### config.mk
export PLATFORM = ihp-sg13g2
export DESIGN_NAME = i2s_rx_stream_module
export DESIGN_NICKNAME = d
export VERILOG_FILES = /design/src/rtl/i2s_rx_pkg.sv /design/src/rtl/i2s_pin_sync_module.sv /design/src/rtl/i2s_rx_stream_module.sv
export SDC_FILE = /design/constraint.sdc
export NUM_CORES = 1
export LEC_CHECK = 0
export BUFFER_PORTS_ARGS = -buffer_cell sg13g2_buf_4
export CAP_MARGIN = 20
export CORE_AREA = 18 18 152 155
export CTS_BUF_LIST = sg13g2_buf_4
export DETAILED_ROUTE_END_ITERATION = 12
export DIE_AREA = 0 0 170 173
export PLACE_DENSITY_LB_ADDON = 0.08
export SLEW_MARGIN = 20
export SYNTH_ARGS = -nofsm -noshare
export SYNTH_HDL_FRONTEND = slang
export SYNTH_SLANG_ARGS = --single-unit
### constraint.sdc
create_clock -name clk_i -period 1.4 [get_ports clk_i]
set_input_delay 0.07 -clock clk_i [delete_from_list [all_inputs] [get_ports clk_i]]
set_output_delay 0.07 -clock clk_i [all_outputs]
set_load 0.01 [all_outputs]
### src/rtl/i2s_rx_pkg.sv
`default_nettype none
// ============================================================================
// Module      : i2s_rx_pkg
// Description : Shared types and constants for the I2S receive path.
// Revision    : 1.0 - initial release
// ============================================================================
package i2s_rx_pkg;

  typedef enum logic {
    I2S_MODE = 1'b0,
    LJ_MODE  = 1'b1
  } i2s_mode_t;

  typedef enum logic [1:0] {
    IDLE      = 2'd0,
    WAIT_EDGE = 2'd1,
    RUN       = 2'd2
  } i2s_rx_state_t;

  localparam logic CH_LEFT  = 1'b0;
  localparam logic CH_RIGHT = 1'b1;

  // I2S marks the left channel with lrck low, left-justified with lrck high.
  function automatic logic map_channel(input logic lrck, input i2s_mode_t mode);
    if (mode == LJ_MODE) return lrck ? CH_LEFT : CH_RIGHT;
    return lrck ? CH_RIGHT : CH_LEFT;
  endfunction

endpackage
`default_nettype wire

### src/rtl/i2s_pin_sync_module.sv
`default_nettype none
// ============================================================================
// Module      : i2s_pin_sync_module
// Description : Multi-stage synchroniser for the bck/lrck/dat pins with a
//               single-cycle rising-edge strobe for the synchronised bck.
// Revision    : 1.0 - initial release
// ============================================================================
module i2s_pin_sync_module #(
  parameter int SYNC_STAGES = 2
) (
  input  logic clk_i,
  input  logic rst_ni,
  input  logic bck_i,
  input  logic lrck_i,
  input  logic dat_i,
  output logic lrck_o,
  output logic dat_o,
  output logic bck_rise_o
);

  // Each stage holds {bck, lrck, dat}; index 0 is closest to the pins.
  logic [SYNC_STAGES-1:0][2:0] sync_q;
  logic                        bck_prev;

  // Shift the pin triplet through the synchroniser chain and keep the last bck.
  always_ff @(posedge clk_i or negedge rst_ni) begin
    if (!rst_ni) begin
      sync_q   <= '0;
      bck_prev <= 1'b0;
    end else begin
      sync_q   <= {sync_q[SYNC_STAGES-2:0], {bck_i, lrck_i, dat_i}};
      bck_prev <= sync_q[SYNC_STAGES-1][2];
    end
  end

  assign bck_rise_o = sync_q[SYNC_STAGES-1][2] & ~bck_prev;
  assign lrck_o     = sync_q[SYNC_STAGES-1][1];
  assign dat_o      = sync_q[SYNC_STAGES-1][0];

endmodule
`default_nettype wire

### src/rtl/i2s_rx_stream_module.sv
`default_nettype none
// ============================================================================
// Module      : i2s_rx_stream_module
// Description : Oversampling I2S / left-justified receiver delivering channel
//               words on a single-entry valid/ready stream with overrun and
//               frame-length error reporting.
// Revision    : 1.0 - initial release
// ============================================================================
module i2s_rx_stream_module
  import i2s_rx_pkg::*;
#(
  parameter int DATA_RES    = 24,
  parameter int FRAME_RES   = 32,
  parameter int SYNC_STAGES = 2
) (
  input  logic                clk_i,
  input  logic                rst_ni,
  input  logic                en_i,
  input  logic                mode_i,
  input  logic                bck_i,
  input  logic                lrck_i,
  input  logic                dat_i,
  output logic [DATA_RES-1:0] data_o,
  output logic                ch_o,
  output logic                valid_o,
  input  logic                ready_i,
  output logic                ovr_o,
  output logic                ferr_o
);

  localparam int CNT_W = $clog2(FRAME_RES) + 1;

  logic                lrck_s;
  logic                dat_s;
  logic                bck_rise;

  i2s_rx_state_t       state;
  logic                prev_lrck;
  logic                have_prev;
  logic [CNT_W-1:0]    cnt;        // index of the bit sampled at the next bck rise
  logic [DATA_RES-1:0] shreg;
  i2s_mode_t           slot_mode;
  logic                commit;
  logic                commit_ch;
  logic [DATA_RES-1:0] commit_data;

  logic                lrck_edge;
  i2s_mode_t           eff_mode;
  logic [CNT_W-1:0]    idx_now;
  logic [CNT_W-1:0]    k;
  logic                k_ok;
  logic [DATA_RES-1:0] shreg_next;

  i2s_pin_sync_module #(
    .SYNC_STAGES (SYNC_STAGES)
  ) u_pin_sync (
    .clk_i      (clk_i),
    .rst_ni     (rst_ni),
    .bck_i      (bck_i),
    .lrck_i     (lrck_i),
    .dat_i      (dat_i),
    .lrck_o     (lrck_s),
    .dat_o      (dat_s),
    .bck_rise_o (bck_rise)
  );

  // An lrck edge only counts once a previous lrck sample exists, so a stale
  // reset value can never fake a slot boundary.
  assign lrck_edge = have_prev && (lrck_s != prev_lrck);

  // Work out where the current serial bit lands; a slot boundary restarts the
  // word at bit 0 using the freshly sampled mode.
  always_comb begin
    idx_now    = lrck_edge ? '0 : cnt;
    eff_mode   = lrck_edge ? i2s_mode_t'(mode_i) : slot_mode;
    shreg_next = lrck_edge ? '0 : shreg;
    if (eff_mode == LJ_MODE) begin
      k    = idx_now;
      k_ok = 32'(idx_now) < 32'(DATA_RES);
    end else begin
      k    = idx_now - CNT_W'(1);
      k_ok = (idx_now != '0) && (32'(k) < 32'(DATA_RES));
    end
    for (int b = 0; b < DATA_RES; b++) begin
      if (k_ok && (32'(k) == 32'(DATA_RES - 1 - b))) shreg_next[b] = dat_s;
    end
  end

  // Slot aligner: find the first lrck edge, then assemble and commit words.
  always_ff @(posedge clk_i or negedge rst_ni) begin
    if (!rst_ni) begin
      state       <= IDLE;
      prev_lrck   <= 1'b0;
      have_prev   <= 1'b0;
      cnt         <= '0;
      shreg       <= '0;
      slot_mode   <= I2S_MODE;
      commit      <= 1'b0;
      commit_ch   <= 1'b0;
      commit_data <= '0;
      ferr_o      <= 1'b0;
    end else begin
      commit <= 1'b0;
      if (bck_rise) prev_lrck <= lrck_s;
      if (!en_i) begin
        state     <= IDLE;
        have_prev <= 1'b0;
        cnt       <= '0;
        shreg     <= '0;
        ferr_o    <= 1'b0;
      end else begin
        if (bck_rise) have_prev <= 1'b1;
        case (state)
          IDLE: state <= WAIT_EDGE;
          WAIT_EDGE: begin
            if (bck_rise && lrck_edge) begin
              state     <= RUN;
              cnt       <= CNT_W'(1);
              shreg     <= shreg_next;
              slot_mode <= eff_mode;
            end
          end
          RUN: begin
            if (bck_rise) begin
              shreg <= shreg_next;
              if (lrck_edge) begin
                commit      <= 1'b1;
                commit_data <= shreg;
                commit_ch   <= map_channel(prev_lrck, slot_mode);
                cnt         <= CNT_W'(1);
                slot_mode   <= eff_mode;
              end else if (32'(cnt) >= 32'(FRAME_RES)) begin
                ferr_o <= 1'b1;
              end else begin
                cnt <= cnt + CNT_W'(1);
              end
            end
          end
          default: state <= IDLE;
        endcase
      end
    end
  end

  // Single-entry output register; a commit always wins over the held word.
  always_ff @(posedge clk_i or negedge rst_ni) begin
    if (!rst_ni) begin
      data_o  <= '0;
      ch_o    <= 1'b0;
      valid_o <= 1'b0;
      ovr_o   <= 1'b0;
    end else begin
      ovr_o <= 1'b0;
      if (commit) begin
        data_o  <= commit_data;
        ch_o    <= commit_ch;
        valid_o <= 1'b1;
        ovr_o   <= valid_o && !ready_i;
      end else if (valid_o && ready_i) begin
        valid_o <= 1'b0;
      end
    end
  end

endmodule
`default_nettype wire

==> results of run 1 <==
cell type report:
cell class	instances	area (µm²)
fill	1015	9065
sequential	96	4703
multi-input combinational	249	2861
inverter	11	59.88
timing repair buffer	112	1223
clock buffer	17	246.8
path summary, 6_finish.rpt:
check	endpoint	cells past startpoint
setup reg to reg	shreg[4]	8
hold reg to reg	u_pin_sync.sync_q[5]	0
setup / recovery	shreg[4]	8
min in group asynchronous	state[0]	2
max in group asynchronous	commit_data[1]	3
hold / removal	ferr_o	3
critical path, stage by stage (launching register included):
cell and delay (ns):
dfrbpq_1 0.19, xor2_1 0.13, buf_2 0.13, a21o_2 0.19, nor4_2 0.17, buf_2 0.15
buf_1 0.08, and3_1 0.11, o21ai_1 0.06
layer usage:
metal	vias to the layer above	part of all wire
Metal3	65	0.45
Metal5	-	0
Metal2	1350	0.53
Metal1	1622	-
Metal4	0	0.022
flip-flops by register name (all words and copies together) (netlist names):
| signal | cells |
|---|---|
| ch_o | 1 |
| cnt | 6 |
| commit | 1 |
| commit_ch | 1 |
| commit_data | 24 |
| data_o | 24 |
| ferr_o | 1 |
| have_prev | 1 |
| ovr_o | 1 |
| prev_lrck | 1 |
| shreg | 24 |
| slot_mode | 1 |
| state | 2 |
| u_pin_sync.bck_prev | 1 |
| u_pin_sync.dat_o | 1 |
| u_pin_sync.lrck_o | 1 |
| u_pin_sync.sync_q | 4 |
| valid_o | 1 |
layout by cell type, fill, tap and decap left out:
cell	Yosys	layout
dfrbpq_1	96	96
buf_4	4	55
buf_1	7	52
mux2_1	47	47
o21ai_1	42	42
a21oi_1	27	27
nand3_1	25	25
nand2_1	26	25
buf_2	3	13
and2_1	13	12
inv_1	11	11
nand2b_1	10	10
nand4_1	8	8
nor2_1	8	8
mux2_2	8	8
a21o_1	6	5
dlygate4sd3_1	0	5
nor2b_1	4	4
buf_8	3	4
or2_1	3	3
a221oi_1	3	3
nor3_2	0	3
and3_1	4	3
nor2_2	2	2
xnor2_1	2	2
nor2b_2	1	1
xor2_1	1	1
a21o_2	0	1
nor4_2	1	1
a21oi_2	1	1
and3_2	0	1
nand3b_1	1	1
and2_2	0	1
nor3_1	4	1
and4_1	1	1
nand2_2	0	1
or3_1	1	1
cells in the mapped netlist, drive strengths merged, types with 3 or more instances:
library cell / count
mux2: 55
or2: 3
a221oi: 3
nand4: 8
buf: 19
nand2b: 10
nand2: 26
o21ai: 42
a21o: 6
nor2: 10
dfrbpq: 96
and2: 13
nor2b: 5
and3: 4
inv: 11
nand3: 25
nor3: 4
a21oi: 28
metrics by stage:
step	hold slack, ns	instance area, µm²
floorplan	0.1022	7893
global route	0.01622	9094
detailed placement	0.1624	8678
finish	0.03365	9094
CTS	0.01535	9014
global placement	0.1625	8678
cells by family after synthesis:
| group | after synthesis |
|---|---|
| multiplexers | 55 |
| XOR/XNOR | 3 |
| buffers and inverters | 30 |
| AO/OA/AOI/OAI | 79 |
| AND/OR/NAND/NOR | 112 |
| flip-flops | 96 |
timing repair:
action / 4_1_cts / 5_1_grt
setup buffers: 1 / 5
setup endpoints to repair: 2 / 40
pin swaps: 1 / 3
gates resized for setup: 0 / 12
endpoints found under the hold margin: 6 / 0
hold buffers: 5 / 0
where the power goes:
group	switching, mW	internal, mW	total, mW
clock network	0.562	0.443	1.01
logic	0.184	0.113	0.297
registers	0.00801	3.71	3.72
total	0.754	4.27	5.02
==> results_dict.tcl, run 1 <==
set metrics [dict create \
    outcome "finished with violations" \
    violations "max-fanout violations" \
    yosysTopAreaCell "dfrbpq_1" \
    netlist_top_cells_area "dfrbpq_1 60%, mux2_1 11%, o21ai_1 4.8%" \
    clock-sinks 96 \
    worst-path-max-fanout 5 \
    routed-wl-metal3_um 5852 \
    min-delay-path-class "input port to flop" \
    synth_mux_area_frac 0.1283 \
    metal2Wirelength_um 6956 \
    hold_violations 0 \
    die_h_um 173 \
    crit_path_end_kind "flop" \
    start_util 0.4347 \
    cp-start-kind "flop" \
    synthXorXnorAreaFrac 0.005517 \
    antenna_found_initial 0 \
    finalSetupViolations 0 \
    ys_ff_latch 96 \
    grt_usage 0.06287 \
    max_cap_viol_count 0 \
    drc_errors 0 \
    syn_area_per_cell_um2 21.05 \
    portBuffers 35 \
    drive_above_1_share 0.1897 \
    max_freq_mhz 755.4 \
    syn_area_mm2 0.007893 \
    busiest_layer "Metal2" \
    synth-compound-area-share 0.09632 \
    core_mm2 0.01816 \
    die_w_um 170 \
    grtUsagemetal4 0 \
    grt_max_degree 17 \
    htree_levels 4 \
    synth_ff_type "dfrbpq_1" \
    drt-initial-drc-count 217 \
    final_util 0.5008 \
    tns_ns 0 \
    worst_pin_slew_ns 0.2661 \
    clk_pin_slew_ns 0.05 \
    slew_violations 0 \
    row_count 36 \
    die-area_mm2 0.02941 \
    setup_slack_ns 0.07627 \
    clock_latency_ns 0.29 \
    nets 495 \
    dr_wl_metal4_um 288 \
    n_tap_cell 0 \
    period_share 0.9455 \
    cts_tree "built" \
    ir_worst_vdd_mv 7.352 \
    final_cells 485 \
    r2r-start "prev_lrck" \
    gr-total-overflow 0 \
    cp.arrival_ns 1.50 \
    rsz0062_at_grt "yes" \
    ys_types 32 \
    wl_per_cell_um 27.00 \
    place_inst 457 \
    critPathLaunch "prev_lrck" \
    cp_data_required_time_ns 1.57 \
    power_mw 5.023 \
    p_leak_nw 619.4 \
    routed_wirelength_um 13100 \
    power_density_mw_per_mm2 552.4 \
    final.min_clock_period_ns 1.324 \
    via_per_inst 6.262 \
    syn_nets 383 \
    first_pass_iters 4 \
    reg2reg_slack_ns 0.08 \
    vias 3037 \
    cts-buffers-inserted 17 \
    cts_buffer_depth 2 \
    gp_congestion 0.4563 \
    use_metal3 0.1032 \
    area_growth_pct 15.22 \
    antenna-diode-count 0 \
    boundaryPins 36 \
    clock-root-buffer "buf_4" \
    synth.yosys.warnings 1 \
    synth_comb_area_leader "simple AND/OR/NAND/NOR gates" \
    grt_pass1_vias 3199 \
    dp_hpwl_um 10070 \
    antenna_left 0 \
    pre_cts_slack_ns -0.06203 \
    crit_type "flop to flop" \
    use_metal2 0.1531 \
    synthCells 375 \
    yosysTopAreaCellShare 0.5959 \
    drv_fanout 1 \
    hp-start "en_i" \
    seq_area_frac_synth 0.5959 \
    skew_ns 0.008635 \
    grt_pass1_wl_um 21120 \
    synthSimpleGateAreaFrac 0.1287 \
    slew_headroom 0.8939 \
]
Note: power is estimated with default switching activity, not from simulation.
==> run 2, diff against run 1 <==
- RECOVER_POWER: unset -> 100
==> run 2 against run 1 <==
The run still ends with max-fanout violations unresolved; sequential power about the same; combinational power about the same; global-route usage unchanged; design area down 0.62%; die area unchanged; utilization down 0.31 points; fmax down 0.35%; final cell count unchanged; largest power group unchanged; highest routed layer unchanged.
==> results_dict.tcl, run 2 (synthesis gave the netlist of run 1 again) <==
set metrics [dict create \
    metal2Wirelength_um 6938 \
    dp_hpwl_um 10070 \
    cts_buffer_depth 2 \
    hp-start "en_i" \
    nets 495 \
    sw_frac_of_total 0.1500 \
    hold_violations 0 \
    rr_worst_depth 8 \
    comb_power_share 0.059 \
    max_cap_viol_count 0 \
    drc_errors 0 \
    drive_above_1_share 0.1113 \
    period_share 0.9488 \
    power_density_mw_per_mm2 555.3 \
    layout_common_cells "96 x dfrbpq_1, 63 x buf_1, 47 x mux2_1" \
    cp-start-kind "flop" \
    clk_pin_slew_ns 0.05 \
    reg2reg_slack_ns 0.07 \
    worst_pin_slew_ns 0.2641 \
    p_sw_uw 752.8 \
    gp_congestion 0.4563 \
    dr_wl_metal4_um 302 \
    r2r-start "u_pin_sync.lrck_o" \
    power_mw 5.018 \
    antenna-diode-count 0 \
    area_growth_pct 14.51 \
    finalSetupViolations 0 \
    clkPwrFrac 0.200 \
    routed-wl-metal3_um 5865 \
    slew_headroom 0.8947 \
    fillCellCount 1023 \
    violations "max-fanout violations" \
    max_freq_mhz 752.8 \
    routed_wirelength_um 13110 \
    die_w_um 170 \
    multi_input_area_mm2 0.002858 \
    largestRegisters "commit_data x24, data_o x24, shreg x24" \
    outcome "finished with violations" \
    ir_worst_vdd_mv 8.034 \
    drt-initial-drc-count 181 \
    rsz0062_at_grt "yes" \
    regArea_mm2 0.004703 \
    wl_per_cell_um 27.02 \
    slew_violations 0 \
    n_tap_cell 0 \
    cts-buffers-inserted 17 \
    layout_commonest_cell "dfrbpq_1" \
    cp_data_required_time_ns 1.57 \
    skew_ns 0.007554 \
    first_pass_iters 4 \
    p_int_mw 4.265 \
    drv_fanout 1 \
    final.min_clock_period_ns 1.328 \
    die_h_um 173 \
    crit_path_end_kind "flop" \
    core_mm2 0.01816 \
    hold_depth 3 \
    critPathLaunch "u_pin_sync.lrck_o" \
    grt_pass1_vias 3199 \
    p_seq_frac 0.741 \
    antenna_left 0 \
    clock-root-buffer "buf_4" \
    gr-total-overflow 0 \
    start_util 0.4347 \
    timing.rr.end "shreg[4]" \
    placed_cell_area_mm2 0.008678 \
    antenna_found_initial 0 \
    clock_latency_ns 0.29 \
    p_leak_nw 615.8 \
    htree_levels 4 \
    fin_area_mm2 0.009038 \
    die-area_mm2 0.02941 \
    vias 3027 \
    grt_max_degree 17 \
    min-delay-path-class "input port to flop" \
    final_util 0.4977 \
    cp.arrival_ns 1.50 \
    boundaryPins 36 \
    crit_type "flop to flop" \
    via_per_inst 6.241 \
    clock-sinks 96 \
    row_count 36 \
    grt_pass1_wl_um 21120 \
    min_to "ferr_o" \
    portBuffers 35 \
    tns_ns 0 \
    grt_usage 0.06287 \
    worst-path-max-fanout 5 \
    cts_tree "built" \
]
run 2: changes by cell type in the layout (fill, tap and decap cells not counted):
cell           change
buf_1             +11
buf_4             -32
buf_2              -5
nor2b_1            +1
nor2b_2            -1
dlygate4sd2_1     +26
run 2: worst max path at each step:
stage	endpoint	slack, ns	cells after the start
6_report	shreg[4]	0.07	8
5_1_grt	shreg[21]	-0.03	9
4_1_cts	shreg[0]	0.02	7
3_5_place_dp	shreg[3]	-0.06	7
3_3_place_gp	shreg[0]	-0.05	7
2_1_floorplan	commit_data[10]	0.08	8
run 2: stage by stage:
stage	worst slack [ns]	cells	hold slack, ns
floorplan	0.08191	375	0.1022
global placement	-0.04603	457	0.1625
detailed placement	-0.06203	457	0.1624
CTS	0.01959	480	0.01535
global route	-0.02839	485	0.01622
finish	0.07165	485	0.03440
run 2: critical path, stage by stage (launching register included):
cell	delay, ns
dfrbpq_1	0.19
xor2_1	0.14
buf_2	0.13
a21o_2	0.19
nor4_2	0.16
buf_2	0.15
buf_1	0.08
and3_1	0.11
o21ai_1	0.06
run 2: final cells by class:
cell class,instances,share of cell area
timing repair buffer,112,0.1295
inverter,11,0.006625
sequential,96,0.5204
clock buffer,17,0.02730
multi-input combinational,249,0.3162
run 2: timing repair:
item	4_1_cts	5_1_grt
endpoints found under the setup margin	2	40
hold endpoints to repair	6	0
pin swaps	1	3
setup buffers	1	5
hold buffers	5	0
gates resized for setup	0	12
run 2: metal layers:
| layer | GRT usage | vias up | share of wire |
|---|---|---|---|
| Metal5 | 0 | - | 0 |
| Metal1 | - | 1621 | - |
| Metal2 | 0.1531 | 1356 | 0.53 |
| Metal3 | 0.1032 | 50 | 0.45 |
| Metal4 | 0 | 0 | 0.023 |
run 2: power groups by stage:
| stage | combinational (mW) | sequential, mW | clock [mW] |
|---|---|---|---|
| detailed placement | 0.278 | 3.77 | 0 |
| global placement | 0.278 | 3.77 | 0 |
| global route | 0.324 | 3.71 | 1.15 |
| CTS | 0.288 | 3.72 | 1.06 |
| floorplan | 0.150 | 3.78 | 0 |
| finish | 0.294 | 3.72 | 1.00 |
